<file path="config.mk">
export PLATFORM = ihp-sg13g2
export DESIGN_NAME = spi_tx
export DESIGN_NICKNAME = d
export VERILOG_FILES = /design/src/rtl/spi_pkg.sv /design/src/rtl/spi_shift_out.sv /design/src/rtl/spi_tx.sv
export SDC_FILE = /design/constraint.sdc
export NUM_CORES = 1
export LEC_CHECK = 0
export BUFFER_PORTS_ARGS = -buffer_cell sg13g2_buf_2
export CAP_MARGIN = 10
export CORE_UTILIZATION = 51
export DETAILED_ROUTE_END_ITERATION = 16
export PLACE_DENSITY = 0.84
export SLEW_MARGIN = 15
export SYNTH_ARGS = -nofsm -noshare
export SYNTH_HDL_FRONTEND = slang
export SYNTH_SLANG_ARGS = --single-unit
</file>
<file path="constraint.sdc">
create_clock -name spi_clk -period 0.9 [get_ports spi_clk]
set_input_delay 0.09 -clock spi_clk [delete_from_list [all_inputs] [get_ports spi_clk]]
set_output_delay 0.09 -clock spi_clk [all_outputs]
set_load 0.02 [all_outputs]
</file>
<file path="src/rtl/spi_pkg.sv">
// Shared constants and state type for the 24-bit SPI write link.
// Used by both the transmit and receive ends.
package spi_pkg;

  localparam int SPI_DATA_W = 24;
  localparam int SPI_CNT_W  = $clog2(SPI_DATA_W + 1);

  typedef enum logic [1:0] {
    IDLE,
    SHIFT,
    GAP
  } spi_state_e;

endpackage

</file>
<file path="src/rtl/spi_shift_out.sv">
// Parallel-load shift register; bit_o is the bit currently on the wire.
// Direction picks which end is presented and which way data moves.
module spi_shift_out #(
  parameter int W         = 24,
  parameter bit LSB_FIRST = 1'b1
) (
  input  logic         clk,
  input  logic         rst,
  input  logic         load,
  input  logic         shift,
  input  logic [W-1:0] din,
  output logic         bit_o
);

  logic [W-1:0] sr_q;
  logic [W-1:0] sr_d;

  always_comb begin
    sr_d = sr_q;
    if (load) begin
      sr_d = din;
    end else if (shift) begin
      sr_d = LSB_FIRST ? (sr_q >> 1) : (sr_q << 1);
    end
  end

  always_ff @(posedge clk) begin
    if (rst) begin
      sr_q <= '0;
    end else begin
      sr_q <= sr_d;
    end
  end

  assign bit_o = LSB_FIRST ? sr_q[0] : sr_q[W-1];

endmodule

</file>
<file path="src/rtl/spi_tx.sv">
// SPI write-link transmitter: one word per frame under active-low spi_en.
// Define SPI_TX_PARITY_EN to append an even-parity bit to each frame.
module spi_tx
  import spi_pkg::*;
#(
  parameter int DATA_W    = SPI_DATA_W,
  parameter int IDLE_GAP  = 2,
  parameter int LSB_FIRST = 1
) (
  input  logic              spi_clk,
  input  logic              rst,
  input  logic              tx_valid,
  input  logic [DATA_W-1:0] tx_data,
  output logic              tx_ready,
  output logic              spi_en,
  output logic              spi_sdo,
  output logic              tx_done
);

`ifdef SPI_TX_PARITY_EN
  localparam int FRAME = DATA_W + 1;
`else
  localparam int FRAME = DATA_W;
`endif

  localparam int CNT_W = $clog2(DATA_W + 1);
  localparam int GAP_W = $clog2(IDLE_GAP + 2);
  localparam int GLIM  = (IDLE_GAP > 0) ? IDLE_GAP - 1 : 0;

  localparam logic [CNT_W-1:0] LAST  = CNT_W'(FRAME - 1);
  localparam logic [GAP_W-1:0] GLAST = GAP_W'(GLIM);

  spi_state_e state_q, state_d;

  logic [CNT_W-1:0]  cnt_q, cnt_d;
  logic [GAP_W-1:0]  gap_q, gap_d;
  logic              en_q, en_d;
  logic              done_q, done_d;
  logic              ld, sh;
  logic [DATA_W-1:0] ld_data;
  logic              accept;

`ifdef SPI_TX_PARITY_EN
  localparam logic [CNT_W-1:0] DLAST = CNT_W'(DATA_W - 1);

  logic              par_q, par_d;
  logic [DATA_W-1:0] par_word;

  assign par_word = (LSB_FIRST != 0)
    ? {{(DATA_W-1){1'b0}}, par_q}
    : {par_q, {(DATA_W-1){1'b0}}};
`endif

  assign tx_ready = (state_q == IDLE) && !rst;
  assign accept   = tx_valid && tx_ready;

  always_ff @(posedge spi_clk) begin
    if (rst) begin
      state_q <= IDLE;
    end else begin
      state_q <= state_d;
    end
  end

  always_comb begin
    state_d = state_q;
    unique case (state_q)
      IDLE: begin
        if (accept) state_d = SHIFT;
      end
      SHIFT: begin
        if (cnt_q == LAST) begin
          state_d = (IDLE_GAP > 0) ? GAP : IDLE;
        end
      end
      GAP: begin
        if (gap_q == GLAST) state_d = IDLE;
      end
      default: state_d = IDLE;
    endcase
  end

  always_comb begin
    cnt_d   = cnt_q;
    gap_d   = gap_q;
    en_d    = en_q;
    done_d  = 1'b0;
    ld      = 1'b0;
    sh      = 1'b0;
    ld_data = tx_data;
`ifdef SPI_TX_PARITY_EN
    par_d   = par_q;
`endif
    unique case (state_q)
      IDLE: begin
        if (accept) begin
          ld    = 1'b1;
          en_d  = 1'b0;
          cnt_d = '0;
`ifdef SPI_TX_PARITY_EN
          par_d = ^tx_data;
`endif
        end
      end
      SHIFT: begin
        // Last edge of the frame: release enable, park the line low.
        if (cnt_q == LAST) begin
          ld      = 1'b1;
          ld_data = '0;
          en_d    = 1'b1;
          done_d  = 1'b1;
          gap_d   = '0;
        end
`ifdef SPI_TX_PARITY_EN
        else if (cnt_q == DLAST) begin
          ld      = 1'b1;
          ld_data = par_word;
          cnt_d   = cnt_q + CNT_W'(1);
        end
`endif
        else begin
          sh    = 1'b1;
          cnt_d = cnt_q + CNT_W'(1);
        end
      end
      GAP: begin
        gap_d = gap_q + GAP_W'(1);
      end
      default: begin
        en_d = 1'b1;
      end
    endcase
  end

  always_ff @(posedge spi_clk) begin
    if (rst) begin
      cnt_q  <= '0;
      gap_q  <= '0;
      en_q   <= 1'b1;
      done_q <= 1'b0;
`ifdef SPI_TX_PARITY_EN
      par_q  <= 1'b0;
`endif
    end else begin
      cnt_q  <= cnt_d;
      gap_q  <= gap_d;
      en_q   <= en_d;
      done_q <= done_d;
`ifdef SPI_TX_PARITY_EN
      par_q  <= par_d;
`endif
    end
  end

  spi_shift_out #(
    .W         (DATA_W),
    .LSB_FIRST (LSB_FIRST != 0)
  ) u_shift (
    .clk   (spi_clk),
    .rst   (rst),
    .load  (ld),
    .shift (sh),
    .din   (ld_data),
    .bit_o (spi_sdo)
  );

  assign spi_en  = en_q;
  assign tx_done = done_q;

endmodule

</file>
==> reports/qor.yml, run 1 <==
run_status:
  status: "finished, violations left"
  violations: "setup timing"
drt:
  totalWireLength_um: 5790
  drt_pass1_iterations: 4
  vias_per_cell: 5.18
  vias: 1498
  wl_per_cell_um: 20.0
  ant_nets: 0
  post-route-drc-count: 0
  drt_iter0_drc: 89
yosys:
  ys_ff_latch: 35
  syn_area_um2: 3330
  syn_avg_cell_area_um2: 19.2
  yosysSeqAreaShare_pct: 51.4
  synthCells: 174
  yosysUniqueCellTypes: 29
  synth_warnings: 1
place:
  hpwl_um: 4210
  portBuffers: 30
  place.gp.congestion: 0.482
  post-place-cells: 265
  place_area_um2: 4060
clocking:
  cts_tree: "done"
  cts.sink_count: 35
  clk_latency_ns: 0.22
  cts-buffers-inserted: 9
  h-tree-depth: 3
  path_clk_slew_ns: 0.04
  clk_path_buf_depth: 2
  ctsHoldBuffers: 0
  cts_root_buf: "buf_4"
setup_path:
  slowest_delay_ns: 0.20
  crit_path_start: "state_q[1]"
  cp.depth: 5
  cp-end-kind: "register"
  timing.rr.end: "u_shift.sr_q[1]"
  r2r-start: "state_q[1]"
  worst-path-max-fanout: 8
  r2r_slack_ns: -0.07
  crit_arrival_ns: 1.07
  crit_end: "u_shift.sr_q[1]"
  path_cells: "nand2b_2 -> nor3_2 -> nor4_2 -> buf_4 -> a21o_1"
  critPathBufInv: 1
  ff2ff_path_depth: 5
  cp_slowest_cell: "dfrbpq_2"
  critPathRequiredTime_ns: 1.00
  path_delay_family: "simple AND/OR/NAND/NOR gates"
  crit_type: "reg2reg"
  critPathLaunchType: "register"
timing:
  maxSlewHeadroom_pct: 90.8
  final.min_clock_period_ns: 0.966
  setup_viol: 25
  fin_skew_ns: 0.00653
  maxSlewViolCount: 0
  drv_fanout: 0
  tightestPinTransition_ns: 0.231
  setup_slack_ns: -0.0658
  fmax_mhz: 1040
  fin_crit_sh_pct: 107
  holdWs_ns: 0.0334
  hold_viol: 0
  rsz0062_at_grt: "yes"
floorplan:
  tap-cell-count: 0
  die_h_um: 116
  start_util_pct: 52.4
  fp.dieW_um: 116
  core_area_um2: 6360
  placementRows: 21
  dieArea_um2: 13400
  pin_count: 31
hold_path:
  hold_path_class: "in2reg"
pwr:
  leakage_nw: 146
  power.total_mw: 3.24
  max-vdd-ir-drop_mv: 6.77
  powerDensity_nw_per_um2: 724
grt:
  overflow: 0
  grt_pass1_wl_um: 9300
  grt_max_degree: 9
  grt_pass1_vias: 1555
  grt_use_total_pct: 6.17
  antenna_found_initial: 0
layout:
  nets: 313
  final_common_cell: "buf_2"
  diodes: 0
  drive_gt1_share_pct: 26.0
  final_cells: 289
  syn_to_final_growth_pct: 34.1
  final_area_um2: 4470
  mostFrequentLayoutCells: "38 x buf_2, 35 x tiehi, 31 x dfrbpq_1"
job:
  max_cap_violations: 0
==> sequential cells by signal (all words and copies together), names as in the netlist <==
| signal | count |
|---|---|
| u_shift.sr_q | 24 |
| cnt_q | 5 |
| gap_q | 2 |
| state_q | 2 |
| spi_en | 1 |
| tx_done | 1 |
==> cells by family after synthesis <==
logic type,after synthesis,share of synthesized area (%)
AO/OA/AOI/OAI,38,13.3
buffers and inverters,12,3.97
flip-flops,35,51.4
multiplexers,24,13.1
other,1,0.218
AND/OR/NAND/NOR,64,18.0
==> final cells by class <==
class	instances	area (um^2)
flip-flops and latches	35	1720
tie cells	35	254
clock buffers	9	131
fillers	300	1890
multi-input cells	126	1530
clock inverters	5	27.2
inverters	3	16.3
repair buffers	76	793
==> power by group <==
part           total (mW)  switching (mW)  internal, mW
Sequential           2.18          0.0184          2.17
Clock               0.754           0.372         0.383
Combinational       0.296           0.128         0.168
Total                3.24           0.518          2.72
==> cell usage after synthesis <==
cell	n	share of area, %
dfrbpq_1	35	51
and2_1	24	6.5
mux2_1	24	13
a21o_1	23	8.8
nor2_1	9	2.0
a21oi_1	6	1.6
o21ai_1	6	1.6
nand2_1	5	1.1
nand3_1	5	1.4
nor2b_1	4	1.1
buf_1	3	0.65
inv_1	3	0.49
nand2b_1	3	0.82
nor4_1	3	0.98
a221oi_1	2	0.87
buf_2	2	0.54
buf_4	2	0.87
buf_8	2	1.4
nor3_1	2	0.54
or2_1	2	0.54
a21oi_2	1	0.44
nand2_2	1	0.33
nand2b_2	1	0.44
nand3b_1	1	0.38
nor2_2	1	0.33
nor3_2	1	0.49
nor4_2	1	0.65
or3_2	1	0.44
tiehi	1	0.22
==> worst min-delay path by stage <==
stage | end | cells after the start | from
finish | u_shift.sr_q[23] | 2 | rst
global placement | u_shift.sr_q[23] | 2 | rst
floorplan | cnt_q[1] | 1 | tx_valid
global route | u_shift.sr_q[23] | 2 | rst
CTS | u_shift.sr_q[23] | 2 | rst
detailed placement | u_shift.sr_q[23] | 2 | rst
==> timing repair <==
action                     4_1_cts  5_1_grt
pin swaps                        7       13
setup buffers                    8        4
setup endpoints to repair       27       33
gates resized for setup          9       14
==> metrics by stage <==
step | TNS (ns) | worst slack (ns) | utilization [%]
final | -1.13 | -0.0658 | 70.3
after global routing | -2.94 | -0.132 | 70.3
after CTS | -0.634 | -0.0384 | 68.9
after detailed placement | -1.14 | -0.0734 | 63.9
after global placement | -0.659 | -0.0498 | 63.9
after floorplan | -1.06 | -0.0559 | -
==> worst register-to-register path, stage delays in order (launching register included) <==
cell	delay, ns
dfrbpq_2	0.20
nand2b_2	0.10
nor3_2	0.05
nor4_2	0.19
buf_4	0.19
a21o_1	0.11
==> metal layers <==
metal | track usage (%) | up-vias | share of wire, % | wire length (um)
Metal4 | 0 | 0 | 2.1 | 122
Metal1 | - | 826 | - | -
Metal2 | 16.7 | 648 | 57 | 3310
Metal3 | 9.01 | 24 | 41 | 2360
Metal5 | 0 | - | 0 | 0
No activity file was read; power rests on OpenSTA's default activity.
==> inputs of run 2 (changes only) <==
--- a/config.mk
+++ b/config.mk
@@ -5,11 +5,13 @@
 export SDC_FILE = /design/constraint.sdc
 export NUM_CORES = 1
 export LEC_CHECK = 0
+export ABC_CLOCK_PERIOD_IN_PS = 900
 export BUFFER_PORTS_ARGS = -buffer_cell sg13g2_buf_2
 export CAP_MARGIN = 10
-export CORE_UTILIZATION = 51
+export CORE_MARGIN = 30
+export CORE_UTILIZATION = 34
 export DETAILED_ROUTE_END_ITERATION = 16
-export PLACE_DENSITY = 0.84
+export PLACE_DENSITY = 0.62
 export SLEW_MARGIN = 15
 export SYNTH_ARGS = -nofsm -noshare
 export SYNTH_HDL_FRONTEND = slang
==> run 2 against run 1 <==
  * The flow still finishes with violations (setup timing)
  * Sequential share of layout area decreased by 0.29 points
  * Non-clock buffer count decreased by 1
  * Hold slack improved by 0.039 ns
  * Clock skew decreased by 0.0049 ns
  * Combinational power increased by 5%
  * Via count decreased by 3.4%
  * Fmax increased by 2.3%
  * Critical path depth increased by 2
==> reports/qor.yml, run 2 (synthesis results as in run 1) <==
run_status:
  status: "finished, violations left"
  violations: "setup timing"
setup_path:
  crit_type: "reg2reg"
  worst-path-max-fanout: 5
  slowest_delay_ns: 0.20
  cp_slowest_cell: "dfrbpq_2"
  path_cells: "buf_8 -> nor2_2 -> nand2_2 -> buf_4 -> buf_8 -> mux2_1 -> a21o_1"
  critPathLaunchType: "register"
  cp_common_cell: "buf_8"
  cp-end-kind: "register"
  crit_arrival_ns: 1.05
  critPathRequiredTime_ns: 1.01
place:
  place.gp.congestion: 0.498
  place_ws_ns: -0.0785
  portBuffers: 30
  hpwl_um: 4750
  place_area_um2: 4140
timing:
  hold_viol: 0
  setup_viol: 27
  drv_fanout: 0
  tightestPinTransition_ns: 0.225
  final.min_clock_period_ns: 0.944
  fin_crit_sh_pct: 105
  fin_skew_ns: 0.00167
  rsz0062_at_grt: "yes"
  maxSlewViolCount: 0
  maxSlewHeadroom_pct: 91.0
  setup_slack_ns: -0.0438
  fmax_mhz: 1060
layout:
  drive_gt1_share_pct: 26.7
  utilization_pct: 46.6
  largest_register_ffs: 24
  final_area_um2: 4510
  nFillCells: 599
  top_regs: "u_shift.sr_q: 24 flops, cnt_q: 5 flops"
  syn_to_final_growth_pct: 35.2
  mostFrequentLayoutCells: "36 x buf_2, 35 x tiehi, 31 x dfrbpq_1"
  final_common_cell: "buf_2"
  top_register: "u_shift.sr_q"
  diodes: 0
  nets: 312
clocking:
  clk_latency_ns: 0.22
  cts_root_buf: "buf_4"
  path_clk_slew_ns: 0.04
  cts.sink_count: 35
  h-tree-depth: 3
  cts_tree: "done"
  cts-buffers-inserted: 9
  clk_path_buf_depth: 2
floorplan:
  placementRows: 26
  tap-cell-count: 0
  core_area_um2: 9670
  fp.dieW_um: 159
  die_h_um: 159
  dieArea_um2: 25300
  pin_count: 31
  start_util_pct: 34.5
grt:
  grt_pass1_vias: 1554
  overflow: 0
  grt_pass1_wl_um: 9500
  grt_max_degree: 9
  grt_use_total_pct: 3.39
  antenna_found_initial: 0
job:
  max_cap_violations: 0
pwr:
  max-vdd-ir-drop_mv: 11.7
  powerDensity_nw_per_um2: 721
  leakage_nw: 345
drt:
  drt_iter0_drc: 58
  totalWireLength_um: 6100
  post-route-drc-count: 0
  ant_nets: 0
  wl_per_cell_um: 21.2
  vias_per_cell: 5.02
  drt_pass1_iterations: 4
  vias: 1447
hold_path:
  hold_path_class: "in2reg"
## run 2: cell count changes in the layout (fill, tap and decap cells not counted), sizes merged
cell / before / now
buf: 85 / 84
## run 2: path summary, 6_finish.rpt
check	from	end	slack [ns]	depth (start not counted)
max reg2reg	state_q[1]	u_shift.sr_q[9]	-0.04	7
max	state_q[1]	u_shift.sr_q[9]	-0.04	7
min	tx_data[23]	u_shift.sr_q[23]	0.07	3
min reg2reg	u_shift.sr_q[23]	u_shift.sr_q[23]	0.32	2
## run 2: area by class of cell
type	instances	area, um^2	share of cell area [%]
Timing Repair Buffer	75	840	18.6
Tie cell	35	254	5.64
Clock inverter	5	27.2	0.604
Inverter	3	16.3	0.362
Clock buffer	9	131	2.90
Sequential cell	35	1720	38.2
Multi-Input combinational cell	126	1520	33.6
## run 2: layer usage
metal | global-route usage, % | wire, um
Metal2 | 8.47 | 3370
Metal3 | 5.42 | 2690
Metal4 | 0 | 37
Metal5 | 0 | 0
## run 2: report_power, final
| group | internal [mW] | total (mW) | switching (mW) |
|---|---|---|---|
| clock network | 0.383 | 0.756 | 0.373 |
| registers | 2.17 | 2.18 | 0.0180 |
| logic | 0.183 | 0.310 | 0.127 |
| total | 2.73 | 3.25 | 0.518 |
## run 2: metrics by stage
step / cells / TNS (ns) / power (mW) / hold WS, ns
after floorplan: 208 / -1.06 / 2.38 / 0.177
after global placement: 265 / -1.26 / 2.49 / 0.307
after detailed placement: 265 / -1.68 / 2.49 / 0.305
after CTS: 286 / -1.73 / 3.26 / 0.0606
after global routing: 288 / -2.44 / 3.37 / 0.0555
final: 288 / -0.927 / 3.25 / 0.0722
## run 2: repair_timing
item	in CTS	in global routing
pin swaps	6	11
cloned	0	0
setup buffers	7	4
hold endpoints to repair	0	0
resized for setup	3	18
endpoints found under the setup margin	27	33
hold buffers	0	0
## run 2: worst max-delay path: cells and delay by family, from the launching register on
kind / cells / cell delay [ns]
AOI/OAI and AO/OA: 1 / 0.11
and+or+nand+nor: 2 / 0.14
muxes: 1 / 0.12
DFF: 1 / 0.20
buffers and inverters: 3 / 0.27
==> inputs of run 3 (changes only) <==
--- a/config.mk
+++ b/config.mk
@@ -11,7 +11,7 @@
 export CORE_MARGIN = 30
 export CORE_UTILIZATION = 34
 export DETAILED_ROUTE_END_ITERATION = 16
-export PLACE_DENSITY = 0.62
+export PLACE_DENSITY = 0.63
 export SLEW_MARGIN = 15
 export SYNTH_ARGS = -nofsm -noshare
 export SYNTH_HDL_FRONTEND = slang
==> run 3 against run 2 <==
  * The flow still finishes with violations (setup timing)
  * Worst setup slack gained 0.020 ns
  * Clock power grew 4.2%
  * Non-clock buffer count shrank 2
  * Combinational power shrank 3%
  * Via count grew 1.7%
  * Wire length shrank 2.2%
  * Global-route usage shrank 0.077 points
  * Sequential cell count is the same
  * Register-to-register slack gained 0.02 ns
  * Critical path depth shrank 1
  * Critical path type unchanged
==> reports/qor.yml, run 3 (synthesis results as in run 1) <==
run_status:
  status: "finished, violations left"
  violations: "setup timing"
grt:
  metal2_usage_pct: 8.33
  overflow: 0
  grtUsagemetal4_pct: 0
  grt_pass1_wl_um: 9340
  grt_use_total_pct: 3.31
  grt_util_metal3_pct: 5.26
  antenna_found_initial: 0
  grt_pass1_vias: 1552
  busiest_layer: "Metal2"
  grt_max_degree: 9
hold_path:
  hold_path_class: "in2reg"
  holdPathStages: 3
  hold_start: "tx_data[23]"
  min_to: "u_shift.sr_q[23]"
clocking:
  h-tree-depth: 3
  clk_latency_ns: 0.23
  path_clk_slew_ns: 0.04
  clk_path_buf_depth: 2
  cts-buffers-inserted: 9
  cts_root_buf: "buf_4"
  cts.sink_count: 35
  cts_tree: "done"
layout:
  nets: 310
  syn_to_final_growth_pct: 32.4
  mostFrequentLayoutCells: "42 x buf_2, 35 x tiehi, 32 x dfrbpq_1"
  seq_area_um2: 1720
  drive_gt1_share_pct: 25.7
  utilization_pct: 45.6
  nFillCells: 585
  multiInputGateArea_um2: 1500
  final_cells: 288
  top_register: "u_shift.sr_q"
  diodes: 0
  top_regs: "u_shift.sr_q: 24 flops, cnt_q: 5 flops"
  largest_register_ffs: 24
  final_common_cell: "buf_2"
setup_path:
  crit_arrival_ns: 1.03
  critPathLaunchType: "register"
  r2r_slack_ns: -0.02
  timing.rr.end: "u_shift.sr_q[16]"
  critPathRequiredTime_ns: 1.01
  slowest_delay_ns: 0.19
  crit_type: "reg2reg"
  cp-end-kind: "register"
  path_cells: "nand3_1 -> nor3_2 -> nor4_2 -> buf_2 -> buf_8 -> a21o_1"
  crit_path_start: "cnt_q[1]"
  r2r-start: "cnt_q[1]"
  worst-path-max-fanout: 8
  ff2ff_path_depth: 6
  cp_slowest_cell: "dfrbpq_1"
timing:
  holdWs_ns: 0.0596
  setup_viol: 23
  hold_viol: 0
  maxSlewViolCount: 0
  setup_slack_ns: -0.0239
  fin_skew_ns: 0.00561
  tightestPinTransition_ns: 0.163
  rsz0062_at_grt: "yes"
  fmax_mhz: 1080
  maxSlewHeadroom_pct: 93.5
  drv_fanout: 0
  final.min_clock_period_ns: 0.924
  fin_crit_sh_pct: 103
pwr:
  max-vdd-ir-drop_mv: 5.29
  power.total_mw: 3.27
  powerDensity_nw_per_um2: 742
  leakage_nw: 351
drt:
  drt_pass1_iterations: 4
  totalWireLength_um: 5970
  vias: 1471
  post-route-drc-count: 0
  wl_per_cell_um: 20.7
  drt_iter0_drc: 58
  vias_per_cell: 5.11
  ant_nets: 0
place:
  hpwl_um: 4660
  post-place-cells: 269
  portBuffers: 30
  place_ws_ns: -0.0675
  place.gp.congestion: 0.493
floorplan:
  core_area_um2: 9670
  dieArea_um2: 25300
  fp.dieW_um: 159
  placementRows: 26
  pin_count: 31
  tap-cell-count: 0
  start_util_pct: 34.5
  die_h_um: 159
job:
  max_cap_violations: 0
## run 3: cell types whose count changed in the layout (fill, tap and decap cells not counted)
cell,previous run,this run
buf_2,36,42
buf_4,13,11
buf_8,10,8
buf_1,24,23
buf_16,1,0
dfrbpq_1,31,32
dfrbpq_2,4,3
nand2b_1,2,3
nand2b_2,2,1
nor2b_1,3,4
nor2b_2,1,0
nor3_1,1,2
nor3_2,2,1
## run 3: layer usage
layer	routed length, um	up-vias
Metal3	2740	14
Metal1	-	818
Metal2	3190	639
Metal5	0	-
Metal4	34	0
## run 3: worst max-delay path by stage
| stage | endpoint | slack (ns) | depth (start not counted) |
|---|---|---|---|
| after floorplan | u_shift.sr_q[0] | -0.06 | 6 |
| after global placement | u_shift.sr_q[8] | -0.05 | 6 |
| after detailed placement | u_shift.sr_q[1] | -0.07 | 6 |
| after CTS | cnt_q[4] | -0.03 | 5 |
| after global routing | u_shift.sr_q[16] | -0.08 | 6 |
| final | u_shift.sr_q[16] | -0.02 | 6 |
## run 3: stage by stage
| stage | TNS (ns) | instance area [um^2] |
|---|---|---|
| 2_1_floorplan | -1.06 | 3590 |
| 3_3_place_gp | -1.00 | 4130 |
| 3_5_place_dp | -1.36 | 4130 |
| 4_1_cts | -0.468 | 4380 |
| 5_1_grt | -1.65 | 4410 |
| 6_report | -0.290 | 4410 |
## run 3: layout make-up
type / instances / area share, %
Sequential cell: 35 / 39.0
Multi-Input combinational cell: 126 / 34.0
Timing Repair Buffer: 73 / 17.0
Tie cell: 35 / 5.76
Clock buffer: 11 / 3.29
Clock inverter: 5 / 0.617
Inverter: 3 / 0.370
## run 3: where the power goes
part | internal, mW | switching (mW)
sequential | 2.17 | 0.0179
clock | 0.407 | 0.381
combinational | 0.175 | 0.125
## run 3: worst max-delay path, delay by kind of cell, from the launching register on
kind | cells | cell delay, ns
simple gates | 3 | 0.32
compound gates | 1 | 0.11
buf+inv | 2 | 0.19
flops | 1 | 0.19
## run 3: what timing repair did
action	4_1_cts	5_1_grt
endpoints found under the setup margin	25	30
resized for setup	7	8
pin swaps	2	8
hold buffers	0	0
setup buffers	4	0
